### config.mk
export PLATFORM = asap7
export DESIGN_NAME = i2s_rx_flat
export DESIGN_NICKNAME = d
export VERILOG_FILES = /design/src/rtl/i2s_rx_if.sv /design/src/rtl/i2s_rx.sv /design/src/flat_wrapper.sv
export SDC_FILE = /design/constraint.sdc
export NUM_CORES = 1
export LEC_CHECK = 0
export CORE_MARGIN = 2.5
export CORE_UTILIZATION = 65
export CORNER = TC
export CTS_BUF_LIST = BUFx4_ASAP7_75t_R
export CTS_CLUSTER_DIAMETER = 20
export DETAILED_ROUTE_END_ITERATION = 10
export DONT_BUFFER_PORTS = 1
export PLACE_DENSITY = 0.84
export SYNTH_ARGS = -nofsm -noshare
export SYNTH_HDL_FRONTEND = slang
export SYNTH_SLANG_ARGS = --single-unit
### constraint.sdc
# times in ps, capacitances in fF
create_clock -name clk -period 365 [get_ports clk]
set_input_delay 109.5 -clock clk [delete_from_list [all_inputs] [get_ports clk]]
set_output_delay 109.5 -clock clk [all_outputs]
set_load 5 [all_outputs]
### src/rtl/i2s_rx_if.sv
// Sample-pair stream from the I2S receiver to the sound core.
// The master (receiver) drives the pair and valid; the slave (consumer) drives ready.
interface i2s_rx_if #(
    parameter int WIDTH = 24
);
    logic [WIDTH-1:0] left;
    logic [WIDTH-1:0] right;
    logic             out_valid;
    logic             out_ready;

    modport master (output left, output right, output out_valid, input out_ready);
    modport slave  (input left, input right, input out_valid, output out_ready);
endinterface

### src/rtl/i2s_rx.sv
// I2S slave receiver: oversamples bclk/lrclk/sdin on clk and emits one left/right pair per frame.
// Optional slot-count checking is enabled with the macro I2S_RX_FRAMECHK_EN.
module i2s_rx #(
    parameter int WIDTH       = 24,
    parameter int SYNC_STAGES = 2
) (
    input  logic     clk,
    input  logic     rst_n,
    input  logic     bclk,
    input  logic     lrclk,
    input  logic     sdin,
    i2s_rx_if.master pair,
    output logic     overrun,
    output logic     frame_err,
    input  logic     err_clr
);
    localparam logic [5:0] CNT_IDLE  = 6'd63;
    localparam logic [5:0] CNT_WIDTH = 6'(WIDTH);

    // Synchronizer chains, all three with identical latency
    logic [SYNC_STAGES-1:0] bclk_sync_d, bclk_sync_q;
    logic [SYNC_STAGES-1:0] lr_sync_d, lr_sync_q;
    logic [SYNC_STAGES-1:0] sd_sync_d, sd_sync_q;

    assign bclk_sync_d[0] = bclk;
    assign lr_sync_d[0]   = lrclk;
    assign sd_sync_d[0]   = sdin;

    genvar gi;
    generate
        for (gi = 1; gi < SYNC_STAGES; gi++) begin : g_sync
            assign bclk_sync_d[gi] = bclk_sync_q[gi-1];
            assign lr_sync_d[gi]   = lr_sync_q[gi-1];
            assign sd_sync_d[gi]   = sd_sync_q[gi-1];
        end
    endgenerate

    // Edge-detect stage: rise_q is a registered one-cycle pulse, lr_s_q/sd_s_q are aligned with it
    logic bclk_prev_d, bclk_prev_q;
    logic rise_d, rise_q;
    logic lr_s_d, lr_s_q;
    logic sd_s_d, sd_s_q;

    assign bclk_prev_d = bclk_sync_q[SYNC_STAGES-1];
    assign rise_d      = bclk_sync_q[SYNC_STAGES-1] & ~bclk_prev_q;
    assign lr_s_d      = lr_sync_q[SYNC_STAGES-1];
    assign sd_s_d      = sd_sync_q[SYNC_STAGES-1];

    logic [WIDTH-1:0] shift_d, shift_q;
    logic [5:0]       bitcnt_d, bitcnt_q;
    logic             chan_d, chan_q;
    logic             lr_prev_d, lr_prev_q;
    logic             synced_d, synced_q;
    logic [WIDTH-1:0] left_hold_d, left_hold_q;
    logic [WIDTH-1:0] left_d, left_q;
    logic [WIDTH-1:0] right_d, right_q;
    logic             out_valid_d, out_valid_q;
    logic             overrun_d, overrun_q;
    logic             pair_done;
    logic             ovr_event;
    logic [WIDTH-1:0] word;

    // Word as it stands once the current bit is shifted in
    assign word = (shift_q << 1) | WIDTH'(sd_s_q);

    always_comb begin
        shift_d     = shift_q;
        bitcnt_d    = bitcnt_q;
        chan_d      = chan_q;
        lr_prev_d   = lr_prev_q;
        synced_d    = synced_q;
        left_hold_d = left_hold_q;
        left_d      = left_q;
        right_d     = right_q;
        pair_done   = 1'b0;
        if (rise_q) begin
            if (lr_s_q != lr_prev_q) begin
                // Channel boundary: this rise is the delay slot
                bitcnt_d  = 6'd1;
                chan_d    = lr_s_q;
                lr_prev_d = lr_s_q;
                if (!lr_s_q) begin
                    synced_d = 1'b1;
                end
            end else begin
                if (bitcnt_q >= 6'd1 && bitcnt_q <= CNT_WIDTH) begin
                    shift_d = word;
                end
                if (bitcnt_q != CNT_IDLE) begin
                    bitcnt_d = bitcnt_q + 6'd1;
                end
                if (bitcnt_q == CNT_WIDTH) begin
                    if (!chan_q) begin
                        left_hold_d = word;
                    end else if (synced_q) begin
                        left_d    = left_hold_q;
                        right_d   = word;
                        pair_done = 1'b1;
                    end
                end
            end
        end
    end

    // A fresh pair wins over acceptance; overrun only if the old pair was not taken
    always_comb begin
        out_valid_d = out_valid_q;
        if (out_valid_q && pair.out_ready) begin
            out_valid_d = 1'b0;
        end
        if (pair_done) begin
            out_valid_d = 1'b1;
        end
        ovr_event = pair_done && out_valid_q && !pair.out_ready;
        overrun_d = overrun_q;
        if (ovr_event) begin
            overrun_d = 1'b1;
        end else if (err_clr) begin
            overrun_d = 1'b0;
        end
    end

    always_ff @(posedge clk) begin
        if (!rst_n) begin
            bclk_sync_q <= '0;
            lr_sync_q   <= '0;
            sd_sync_q   <= '0;
            bclk_prev_q <= 1'b0;
            rise_q      <= 1'b0;
            lr_s_q      <= 1'b0;
            sd_s_q      <= 1'b0;
            shift_q     <= '0;
            bitcnt_q    <= CNT_IDLE;
            chan_q      <= 1'b0;
            lr_prev_q   <= 1'b0;
            synced_q    <= 1'b0;
            left_hold_q <= '0;
            left_q      <= '0;
            right_q     <= '0;
            out_valid_q <= 1'b0;
            overrun_q   <= 1'b0;
        end else begin
            bclk_sync_q <= bclk_sync_d;
            lr_sync_q   <= lr_sync_d;
            sd_sync_q   <= sd_sync_d;
            bclk_prev_q <= bclk_prev_d;
            rise_q      <= rise_d;
            lr_s_q      <= lr_s_d;
            sd_s_q      <= sd_s_d;
            shift_q     <= shift_d;
            bitcnt_q    <= bitcnt_d;
            chan_q      <= chan_d;
            lr_prev_q   <= lr_prev_d;
            synced_q    <= synced_d;
            left_hold_q <= left_hold_d;
            left_q      <= left_d;
            right_q     <= right_d;
            out_valid_q <= out_valid_d;
            overrun_q   <= overrun_d;
        end
    end

`ifdef I2S_RX_FRAMECHK_EN
    // bitcnt at a boundary equals the rise count of the half that just ended
    logic frame_bad;
    logic frame_err_d, frame_err_q;

    always_comb begin
        frame_bad = rise_q && (lr_s_q != lr_prev_q) && synced_q && (bitcnt_q != 6'd32);
        frame_err_d = frame_err_q;
        if (frame_bad) begin
            frame_err_d = 1'b1;
        end else if (err_clr) begin
            frame_err_d = 1'b0;
        end
    end

    always_ff @(posedge clk) begin
        if (!rst_n) begin
            frame_err_q <= 1'b0;
        end else begin
            frame_err_q <= frame_err_d;
        end
    end

    assign frame_err = frame_err_q;
`else
    assign frame_err = 1'b0;
`endif

    assign pair.left      = left_q;
    assign pair.right     = right_q;
    assign pair.out_valid = out_valid_q;
    assign overrun        = overrun_q;
endmodule

### src/flat_wrapper.sv
// flat-port wrapper written by rule: the top's interface ports become plain ports
module i2s_rx_flat 
#(
    parameter int WIDTH       = 24,
    parameter int SYNC_STAGES = 2
)
  (clk, rst_n, bclk, lrclk, sdin, overrun, frame_err, err_clr, pair_left, pair_right, pair_out_valid, pair_out_ready);
  i2s_rx_if #(.WIDTH(WIDTH)) pair_i ();
  input  logic clk;
  input  logic rst_n;
  input  logic bclk;
  input  logic lrclk;
  input  logic sdin;
  output logic overrun;
  output logic frame_err;
  input  logic err_clr;
  output wire logic [$bits(pair_i.left)-1:0] pair_left;
  output wire logic [$bits(pair_i.right)-1:0] pair_right;
  output wire logic [$bits(pair_i.out_valid)-1:0] pair_out_valid;
  input wire logic [$bits(pair_i.out_ready)-1:0] pair_out_ready;
  assign pair_left = pair_i.left;
  assign pair_right = pair_i.right;
  assign pair_out_valid = pair_i.out_valid;
  assign pair_i.out_ready = pair_out_ready;
  i2s_rx #(.WIDTH(WIDTH), .SYNC_STAGES(SYNC_STAGES)) u_core (.clk(clk), .rst_n(rst_n), .bclk(bclk), .lrclk(lrclk), .sdin(sdin), .pair(pair_i), .overrun(overrun), .frame_err(frame_err), .err_clr(err_clr));
endmodule
# == Word-level counts from Yosys, hierarchy flattened ==
# Cells that the tools add are included.
# totals
reg_bits,115
input_bits,7
word_cells,53
# classes
addsub,1
order_cmp,2
eq_ne,3
n_mux,11
n_bitwise,6
n_reduce_logical,14
# ops
operator,n
$or A24 B1 Y24,1
$mux W6,2
$mux W1,9
$add A6 B1 Y6 const B,1
$eq A6 B5 Y1 const B,1
$ge A6 B1 Y1 const B,1
$le A6 B5 Y1 const B,1
$ne A6 B6 Y1 const B,1
$reduce_and A3 Y1,2
$reduce_bool A2 Y1,3
$reduce_and A5 Y1,1
$logic_and A1 B1 Y1,4
$not A1 Y1,4
$reduce_and A2 Y1,2
$reduce_and A4 Y1,1
$and A1 B1 Y1,1
$logic_not A1 Y1,1
$ne A1 B1 Y1,1

# == Depth between registers and ports, before layout ==
# Gate-level depths: netlist of run 1.
# logic_depth
word_depth,8
depth_mapped,6

# == Worst setup path before layout of run 1 ==
# Ideal clock, no wire load.
# synth_timing
kind,input-to-reg
startpoint,input port rst_n
endpoint,register u_core.bitcnt_q[0]
setup_ps,21.3
arrival_time_ps,247.1
required_time_ps,343.7
path_slack_ps,96.6
cell_stages,5
cell_sequence,BUFx2 > BUFx2 > INVx1 > NOR2x1 > AOI22x1
# synth_lines
element,line_no,rtl
start: declaration,flat_wrapper.sv:10,input logic rst_n;
end signal: assignment,i2s_rx.sv:151,bitcnt_q <= bitcnt_d;
end: declaration,i2s_rx.sv:50,"logic [5:0] bitcnt_d, bitcnt_q;"

# == Final worst setup path of run 1 ==
# layout_timing
startpoint,register u_core.rise_q
endpoint,register u_core.overrun_q (netlist: u_core.overrun)
# layout_via
elab_chain_cells,4
# layout_rtl
element,line_no,rtl
start: declaration,i2s_rx.sv:40,"logic rise_d, rise_q;"
start signal: assignment,i2s_rx.sv:147,rise_q <= rise_d;
$mux W1 *,i2s_rx.sv:76,if (rise_q) begin
$logic_and A1 B1 Y1 * (2 in a row),i2s_rx.sv:114,ovr_event = pair_done && out_valid_q && !pair.out_ready;
$mux W1 / $reduce_bool A2 Y1 (equally long branches),--,
end signal: assignment,i2s_rx.sv:159,overrun_q <= overrun_d;
end: declaration,i2s_rx.sv:58,"logic overrun_d, overrun_q;"
# Mark *: on every way between the ends. The rest lies on a longest branch, timed or not.
# A chain may end at the register's enable or synchronous reset.

==> results.cfg, run 1 <==
[power]
irDropWorstVdd_uv = 3940
sequentialPowerShare = 0.597
power_density_nw_per_um2 = 8980
p_leak_nw = 69.3
p_clk_frac = 0.393
switching_share = 0.243
combPwrFrac = 0.011
p_switching_w = 0.000152
internal_power_w = 0.000473

[drt]
drc = 0
postRouteAntennaNets = 0
drt_wl_total_um = 1050
num_vias = 3953
dr.pass1.iters = 4
via_per_inst = 6.78
routedWlPerCell_um = 1.79
first_iter_violations = 148

[setup_path]
critPathKind = reg2reg
start_kind = register
worstReg2RegEnd = u_core.overrun$_SDFFE_PN0P_
critPathRequiredTime_ps = 426
cp_max_fo = 30
endpoint = u_core.overrun$_SDFFE_PN0P_
ff2ff_path_depth = 5
cp.arrival_ps = 363
reg2reg_slack_ps = 62
crit-reg2reg-launch = u_core.rise_q$_SDFF_PN0_
end_kind = register
crit_start = u_core.rise_q$_SDFF_PN0_

[clocking]
cts_tree = built
post_cts_resized = 0
htree_levels = 4
cts.clk_slew.worst_paths_ps = 22
postCtsHoldBufs = 0
cts_root_buffer = BUFx4
cts_buffers = 17
cts_buffer_depth = 2
cts.sinks = 115
postCtsSetupBuffers = 0
clk_latency_ps = 72

[finish]
final_cell_area_um2 = 69.7
n_antenna_cell = 0
drive_above_1_share = 0.297
syn_to_final_growth_pct = 3.40
final_cells = 583
final_cell_mix = DFFHQNx1 (115), INVx1 (106), OA211x2 (96)
fin_nets = 505
final_common_cell = DFFHQNx1

[timing]
max_freq_ghz = 3.30
fin_setup_tns_ps = 0
finClkSkew_ps = 4.59
setup_violations = 0
setup_ws_ps = 62.1
finalCritPeriodShare = 0.830
maxSlewHeadroom = 0.527
tightest_slew_ps = 152
rsz0062_at_grt = no
drv_slew = 0
finalHoldViolCount = 0
min_period_ps = 303

[yosys]
synth_cell_type_count = 29
synth-seq-cells = 115
synth_warnings = 1
syn_area_um2 = 67.4
avgSynthCellArea_um2 = 0.132
synthCells = 510
ys.flop_type = DFFHQNx1
async_flop_share = 0
synthesis.nets = 517
yosysSeqAreaShare = 0.498

[grt]
grt_pass1_wl_um = 1670
grt_pass1_vias = 3547
overflow = 0
grt_max_degree = 109
global_route.usage.total = 0.0555

[place]
placed_area_um2 = 66.8
place_ws_ps = 69.2
io_buffers = 0
dpl.hpwl_um = 733
gp_congestion = 0.521
placed_cells = 551

[floorplan]
die-area_um2 = 231
start_util = 0.687
fp.dieW_um = 15.2
core_um2 = 98.2
ioPinCount = 58
rows = 36
die_y_um = 15.2

[worst_hold_path]
hold_path_class = in2reg

[flow_run]
maxCapViolCount = 0

[status]
status = complete, no violations
[worst min path at each step]
| stage | from | endpoint | cells after the start |
|---|---|---|---|
| final | lrclk | u_core.lr_sync_q[0]$_SDFF_PN0_ | 1 |
| after global routing | sdin | u_core.sd_sync_q[0]$_SDFF_PN0_ | 1 |
| after CTS | lrclk | u_core.lr_sync_q[0]$_SDFF_PN0_ | 1 |
| after detailed placement | u_core.lr_sync_q[0]$_SDFF_PN0_ | u_core.lr_sync_q[1]$_SDFF_PN0_ | 1 |
| after global placement | u_core.lr_sync_q[1]$_SDFF_PN0_ | u_core.lr_s_q$_SDFF_PN0_ | 1 |
| after floorplan | u_core.bclk_sync_q[0]$_SDFF_PN0_ | u_core.bclk_sync_q[1]$_SDFF_PN0_ | 1 |
[registers in the layout (all words and copies together) (netlist names)]
register	flops
u_core.pair.left	24
u_core.left_hold_q	24
u_core.rise_q	1
u_core.synced_q	1
u_core.sd_s_q	1
u_core.shift_q	23
u_core.chan_q	1
u_core.lr_sync_q	2
u_core.pair.out_valid	1
u_core.overrun	1
u_core.lr_s_q	1
u_core.bclk_sync_q	2
u_core.pair.right	24
u_core.sd_sync_q	2
u_core.bitcnt_q	6
u_core.bclk_prev_q	1
[cells in the mapped netlist, types with 2 or more instances]
cell type / number / area share
AO21x1: 25 / 0.032
INVx1: 106 / 0.069
XOR2x2: 2 / 0.0048
AOI21x1: 2 / 0.0035
AND3x1: 4 / 0.0052
DFFHQNx1: 115 / 0.50
BUFx2: 21 / 0.023
BUFx3: 9 / 0.012
AND2x2: 8 / 0.010
OA211x2: 96 / 0.17
OAI21x1: 3 / 0.0052
AND5x1: 2 / 0.0035
NOR2x1: 9 / 0.012
NAND2x1: 79 / 0.10
OA21x2: 3 / 0.0045
OR3x1: 5 / 0.0065
AO22x1: 2 / 0.0039
BUFx6f: 8 / 0.017
[metrics by stage]
step	total power [W]	hold slack, ps	utilization
detailed placement	0.000396	49.6	0.681
global placement	0.000395	48.9	0.681
floorplan	0.000401	48.9	-
global route	0.000640	31.2	0.710
finish	0.000626	36.9	0.710
CTS	0.000628	34.6	0.710
[power groups by stage]
stage	combinational [W]	sequential (W)	clock, W
floorplan	0.0000123	0.000388	0
global placement	0.00000651	0.000389	0
detailed placement	0.00000658	0.000389	0
CTS	0.00000661	0.000374	0.000248
global route	0.00000699	0.000373	0.000260
finish	0.00000663	0.000374	0.000246
[cells by family (layout without fill, tap and decap cells)]
kind of cell | count (synthesis) | count (layout) | share of synthesized area
other | 1 | 1 | 0.000649
xor gates and xnor gates | 3 | 3 | 0.00714
buffers and inverters | 145 | 146 | 0.122
DFF | 115 | 115 | 0.498
AOI/OAI and AO/OA | 133 | 133 | 0.220
and+or+nand+nor | 113 | 113 | 0.152
[area by class of cell]
cell class	count	area [um2]
Sequential cell	115	33.5
Tie cell	1	0.0437
Multi-Input combinational cell	249	25.6
Fill cell	482	28.5
Clock buffer	17	1.74
Tap cell	72	2.10
Clock inverter	15	1.12
Timing Repair Buffer	8	0.933
Inverter	106	4.64
[critical path: stages (launching register included)]
cell and delay [ps]:
DFFHQNx1 78, INVx1 48, AND5x2 65, BUFx6f 40, AO22x1 29, AND2x2 20
[layer usage]
layer  global-route usage  part of all wire  wire length [um]
M7                      0                 0                 0
M6                      0                 0                 0
M5                 0.0185             0.034                36
M4                 0.0445              0.15               152
M3                 0.0951              0.43               453
M2                  0.117              0.39               403
(Power assumes the default switching activity.)
==> run 2, diff against run 1 <==
--- a/config.mk
+++ b/config.mk
@@ -5,6 +5,7 @@
 export SDC_FILE = /design/constraint.sdc
 export NUM_CORES = 1
 export LEC_CHECK = 0
+export ABC_AREA = 1
 export CORE_MARGIN = 2.5
 export CORE_UTILIZATION = 65
 export CORNER = TC
==> constraint.sdc (replaced) <==
# times in ps, capacitances in fF
create_clock -name clk -period 310 [get_ports clk]
set_input_delay 93 -clock clk [delete_from_list [all_inputs] [get_ports clk]]
set_output_delay 93 -clock clk [all_outputs]
set_load 5 [all_outputs]
==> run 2 against run 1 <==
Compared with the run above: critical path depth rose by 1; fmax rose by 11%; flip-flop and latch count did not move; combinational power rose to 5.4 times the previous value; clock-buffer cell count rose by 4; wire length rose by 6.2%; via count rose by 6.0%; total power rose by 21%; hold slack got worse by 15 ps; first-iteration DRC count fell by 34%; non-clock buffer count rose by 4; cell area rose by 21%.
==> results.cfg, run 2 <==
[floorplan]
start_util = 0.683
ioPinCount = 58
rows = 40
die-area_um2 = 264
core_um2 = 121
fp.dieW_um = 16.3
die_y_um = 16.3

[setup_path]
start_kind = register
cp_cell_sequence = NAND2x2, NOR2x2, NAND3x2, BUFx3, AND2x2, NOR2x2
worst-path-buf-inv = 1
crit_start = u_core.bitcnt_q[0]$_SDFFE_PN1P_
reg2reg_slack_ps = 36
cp.arrival_ps = 339
cp_max_fo = 24
crit-reg2reg-launch = u_core.bitcnt_q[0]$_SDFFE_PN1P_
cp.depth = 6
ff2ff_path_depth = 6
worstReg2RegEnd = u_core.pair.left[17]$_SDFFE_PN0P_
critPathKind = reg2reg
path_common_cell = NOR2x2
end_kind = register
worst_path_max_delay_cell = DFFHQNx1
endpoint = u_core.pair.left[17]$_SDFFE_PN0P_
critPathRequiredTime_ps = 375
path_delay_family = simple AND/OR/NAND/NOR gates
max_stage_delay_ps = 78

[yosys]
yosysSeqAreaShare = 0.407
netlist.area_leader.share = 0.407
yosysMostFrequentCell = DFFHQNx1
syn_area_um2 = 82.5
avgSynthCellArea_um2 = 0.139
synthesis.nets = 601
synth-seq-cells = 115
netlist_top_cells_area = DFFHQNx1 (41%), OAI21x1 (14%), NOR2x2 (11%)
synth_cell_type_count = 30
ys.flop_type = DFFHQNx1
synthCells = 594
ys_top_cells_by_count = DFFHQNx1 (115), INVx1 (110), OAI21x1 (99)
synth_area_leader_cell = DFFHQNx1
async_flop_share = 0
synth_warnings = 1

[timing]
fin_setup_tns_ps = 0
finClkSkew_ps = 4.89
max_freq_ghz = 3.65
maxSlewHeadroom = 0.186
setup_violations = 0
tightest_slew_ps = 261
rsz0062_at_grt = no
finalCritPeriodShare = 0.883
drv_slew = 0
min_period_ps = 274
finalHoldViolCount = 0

[finish]
drive_above_1_share = 0.334
fillers = 609
n_antenna_cell = 0
syn_to_final_growth_pct = 1.98
utilization = 0.697
final_common_cell = DFFHQNx1
fin_nets = 600
final_cells = 685
final_cell_mix = DFFHQNx1 (115), INVx1 (110), OAI21x1 (99)

[grt]
overflow = 0
global_route.usage.total = 0.0555
grt_pass1_wl_um = 1940
grt_pass1_vias = 4271
grt_max_degree = 103

[clocking]
cts.clk_slew.worst_paths_ps = 20
postCtsSetupBuffers = 0
clk_latency_ps = 72
cts_buffer_depth = 2
htree_levels = 4
post_cts_resized = 0
cts_buffers = 17
cts_root_buffer = BUFx4
postCtsHoldBufs = 0
cts.sinks = 115
cts_tree = built

[power]
finalPower_w = 0.000760
combPwrFrac = 0.047
p_leak_nw = 78.4
internal_power_w = 0.000583
irDropWorstVdd_uv = 6050
switching_share = 0.232
power_density_nw_per_um2 = 9040
sequentialPowerShare = 0.580
p_clk_frac = 0.373
p_switching_w = 0.000177

[flow_run]
maxCapViolCount = 0

[place]
io_buffers = 0
gp_congestion = 0.512
placed_cells = 654
dpl.hpwl_um = 853

[drt]
postRouteAntennaNets = 0
via_per_inst = 6.12
first_iter_violations = 98
dr.pass1.iters = 2
drc = 0
routedWlPerCell_um = 1.62
num_vias = 4191
drt_wl_total_um = 1110

[worst_hold_path]
hold_path_class = in2reg

[status]
status = complete, no violations
[run 2: cell types whose count changed in the layout (fill, tap and decap cells not counted), sizes merged, moves of 3 or more]
cell   delta
NOR2     +76
AO21     -21
NAND2    -62
AND2     +72
AOI21    +32
AND5      -3
OR3       -4
OAI21    +96
BUF       +8
OA211    -95
NAND3     +3
AND3      -3
[run 2: how the worst min path moves through the flow]
| stage | slack [ps] | start | to | cells past startpoint |
|---|---|---|---|---|
| after detailed placement | 49 | u_core.lr_sync_q[1]$_SDFF_PN0_ | u_core.lr_s_q$_SDFF_PN0_ | 1 |
| final | 21 | bclk | u_core.bclk_sync_q[0]$_SDFF_PN0_ | 1 |
| after global placement | 48 | u_core.lr_sync_q[1]$_SDFF_PN0_ | u_core.lr_s_q$_SDFF_PN0_ | 1 |
| after floorplan | 49 | u_core.bclk_sync_q[0]$_SDFF_PN0_ | u_core.bclk_sync_q[1]$_SDFF_PN0_ | 1 |
| after global routing | 15 | sdin | u_core.sd_sync_q[0]$_SDFF_PN0_ | 1 |
| after CTS | 18 | bclk | u_core.bclk_sync_q[0]$_SDFF_PN0_ | 1 |
[run 2: logic make-up (layout without fill, tap and decap cells)]
kind of cell,count (synthesis),count (layout),share of synthesized area
flip-flops,115,115,0.407
AND/OR/NAND/NOR,191,191,0.272
XOR/XNOR,3,3,0.00583
other,1,1,0.000530
buffers and inverters,144,155,0.119
AO/OA/AOI/OAI,140,140,0.196
[run 2: power groups by stage]
stage / registers (W) / clock network [W] / logic (W)
finish: 0.000441 / 0.000283 / 0.0000355
global route: 0.000440 / 0.000303 / 0.0000359
global placement: 0.000458 / 0 / 0.0000311
floorplan: 0.000458 / 0 / 0.0000450
detailed placement: 0.000458 / 0 / 0.0000317
CTS: 0.000441 / 0.000289 / 0.0000317
[run 2: layer usage]
layer	part of all wire	global-route usage	wire length, um
M2	0.40	0.116	441
M3	0.50	0.112	556
M4	0.069	0.0234	77
M5	0.032	0.0192	35
M6	0	0	0
M7	0	0	0
[run 2: cell type report]
cell class                      count  area, um2  area share
Clock inverter                     10      0.612     0.00728
Inverter                          112       4.93      0.0586
Tie cell                            1     0.0437    0.000520
Sequential cell                   115       33.5       0.399
Clock buffer                       21       2.14      0.0255
Tap cell                           80       2.33      0.0277
Multi-Input combinational cell    334       39.1       0.465
Timing Repair Buffer               12       1.40      0.0166
[run 2: through the flow]
stage | setup slack (ps) | instance area (um2) | hold WS, ps
finish | 36.3 | 84.1 | 21.5
global route | 29.4 | 84.1 | 14.8
CTS | 37.7 | 84.1 | 17.7
detailed placement | 40.1 | 81.3 | 49.0
global placement | 42.8 | 81.3 | 48.4
floorplan | 59.0 | 82.5 | 48.9
==> run 3, diff against run 2 <==
--- a/config.mk
+++ b/config.mk
@@ -7,13 +7,13 @@
 export LEC_CHECK = 0
 export ABC_AREA = 1
 export CORE_MARGIN = 2.5
-export CORE_UTILIZATION = 65
+export CORE_UTILIZATION = 63
 export CORNER = TC
-export CTS_BUF_LIST = BUFx4_ASAP7_75t_R
 export CTS_CLUSTER_DIAMETER = 20
 export DETAILED_ROUTE_END_ITERATION = 10
 export DONT_BUFFER_PORTS = 1
-export PLACE_DENSITY = 0.84
+export PLACE_DENSITY = 0.81
+export SKIP_LAST_GASP = 1
 export SYNTH_ARGS = -nofsm -noshare
 export SYNTH_HDL_FRONTEND = slang
 export SYNTH_SLANG_ARGS = --single-unit
==> run 3 against run 2 <==
Compared with the run above: the run now ends with max-slew violations unresolved; sequential power is 1% higher; sequential share of layout area is 1.2 points lower; total power grew 31%; cell count rose by 0.29%; clock skew shrank 0.062 ps; fmax shrank 1.2%; wire length shrank 1.8%; register-to-register slack lost 3 ps; critical endpoint is now u_core.left_hold_q[23]$_SDFFE_PN0P_; non-clock buffer count fell by 1; first-iteration DRC count down 20%; clock-buffer cell count rose by 7.
==> results.cfg, run 3 (synthesis gave the netlist of run 2 again) <==
[timing]
fin_setup_tns_ps = 0
max_freq_ghz = 3.61
rsz0062_at_grt = no
min_period_ps = 277
finalHoldViolCount = 0
maxSlewHeadroom = -0.123
finClkSkew_ps = 4.82
setup_violations = 0
finalCritPeriodShare = 0.894
tightest_slew_ps = 359
drv_slew = 45

[drt]
routedWlPerCell_um = 1.59
drc = 0
wl_m4_um = 79
dr.max_layer_used = M5
postRouteAntennaNets = 0
num_vias = 4178
wl_m2_um = 423
drt_wl_total_um = 1090
dr.pass1.iters = 2
via_per_inst = 6.08
first_iter_violations = 78
m3_length_um = 545

[floorplan]
start_util = 0.654
ioPinCount = 58
core_um2 = 126
fp.dieW_um = 16.4
die_y_um = 16.4
die-area_um2 = 270
rows = 41

[clocking]
cts.sinks = 115
cts_buffer_depth = 2
htree_levels = 4
post_cts_resized = 0
clk_latency_ps = 83
cts_root_buffer = BUFx4
postCtsSetupBuffers = 0
cts.clk_slew.worst_paths_ps = 14
postCtsHoldBufs = 0
cts_tree = built
cts_buffers = 17

[setup_path]
ff2ff_path_depth = 6
worstReg2RegEnd = u_core.left_hold_q[23]$_SDFFE_PN0P_
cp.arrival_ps = 344
critPathRequiredTime_ps = 377
critPathKind = reg2reg
start_kind = register
end_kind = register
crit-reg2reg-launch = u_core.chan_q$_SDFFE_PN0P_
cp_max_fo = 16
reg2reg_slack_ps = 33

[finish]
fillers = 629
final_cell_mix = DFFHQNx1 (115), INVx1 (110), OAI21x1 (99)
final_common_cell = DFFHQNx1
syn_to_final_growth_pct = 5.13
n_antenna_cell = 0
drive_above_1_share = 0.334
fin_nets = 599

[grt]
overflow = 0
grt_pass1_wl_um = 1850
global_route.usage.total = 0.0528
grt_pass1_vias = 4089
grt_max_degree = 103

[power]
p_leak_nw = 82.7
power_density_nw_per_um2 = 11500
finalPower_w = 0.000998
irDropWorstVdd_uv = 4280

[place]
gp_congestion = 0.521
io_buffers = 0
dpl.hpwl_um = 830

[status]
violations = max-slew violations
status = complete, but fails checks

[flow_run]
maxCapViolCount = 0

[worst_hold_path]
hold_depth = 1
hold_path_class = in2reg
hold-path-endpoint = u_core.bclk_sync_q[0]$_SDFF_PN0_
hp-start = bclk
run 3: cell count changes in the layout (fill, tap and decap cells not counted), sizes merged:
cell  delta
BUF      +6
INV      -6
run 3: final cells by class:
cell class              instances  area [um2]  share of cell area
clock inverters                 4       0.335             0.00387
clock buffers                  28        5.10              0.0589
well taps                      82        2.39              0.0276
multi-input cells             334        39.1               0.451
inverters                     112        4.93              0.0568
tie cells                       1      0.0437            0.000505
flip-flops and latches        115        33.5               0.387
repair buffers                 11        1.25              0.0145
run 3: power by group:
part | leakage [nW] | switching, W | total [W] | internal (W)
logic | 49.8 | 0.0000201 | 0.0000380 | 0.0000178
registers | 25.1 | 0.00000157 | 0.000446 | 0.000444
clock network | 7.77 | 0.000181 | 0.000515 | 0.000334
total | 82.7 | 0.000202 | 0.000998 | 0.000796
run 3: worst max-delay path: stages (launching register included):
cell	delay, ps
DFFHQNx1	70
NAND2x1	33
INVx1	38
NAND3x2	30
BUFx3	42
OAI21x1	19
AOI21x1	21
run 3: worst max path at each step:
stage	depth (start not counted)	slack, ps	endpoint	from
2_1_floorplan	7	59	u_core.shift_q[10]$_SDFFE_PN0P_	u_core.chan_q$_SDFFE_PN0P_
3_3_place_gp	6	45	u_core.left_hold_q[12]$_SDFFE_PN0P_	u_core.chan_q$_SDFFE_PN0P_
5_1_grt	6	28	u_core.left_hold_q[8]$_SDFFE_PN0P_	u_core.chan_q$_SDFFE_PN0P_
6_report	6	33	u_core.left_hold_q[23]$_SDFFE_PN0P_	u_core.chan_q$_SDFFE_PN0P_
3_5_place_dp	6	40	u_core.left_hold_q[8]$_SDFFE_PN0P_	u_core.chan_q$_SDFFE_PN0P_
4_1_cts	6	41	u_core.pair.left[18]$_SDFFE_PN0P_	u_core.bitcnt_q[0]$_SDFFE_PN1P_
run 3: stage by stage:
stage | instances | worst slack, ps | hold WS, ps | instance area (um2) | util
after floorplan | 594 | 59.0 | 48.9 | 82.5 | -
final | 687 | 32.9 | 12.9 | 86.7 | 0.687
after CTS | 687 | 41.1 | 10.5 | 86.7 | 0.687
after global placement | 655 | 44.6 | 48.5 | 81.3 | 0.644
after detailed placement | 655 | 39.6 | 49.5 | 81.3 | 0.644
after global routing | 687 | 28.0 | 6.82 | 86.7 | 0.687
run 3: layer usage:
layer,track usage,up-vias
M1,-,1790
M2,0.108,2205
M3,0.105,137
M4,0.0234,46
M5,0.0222,0
M6,0,0
M7,0,-
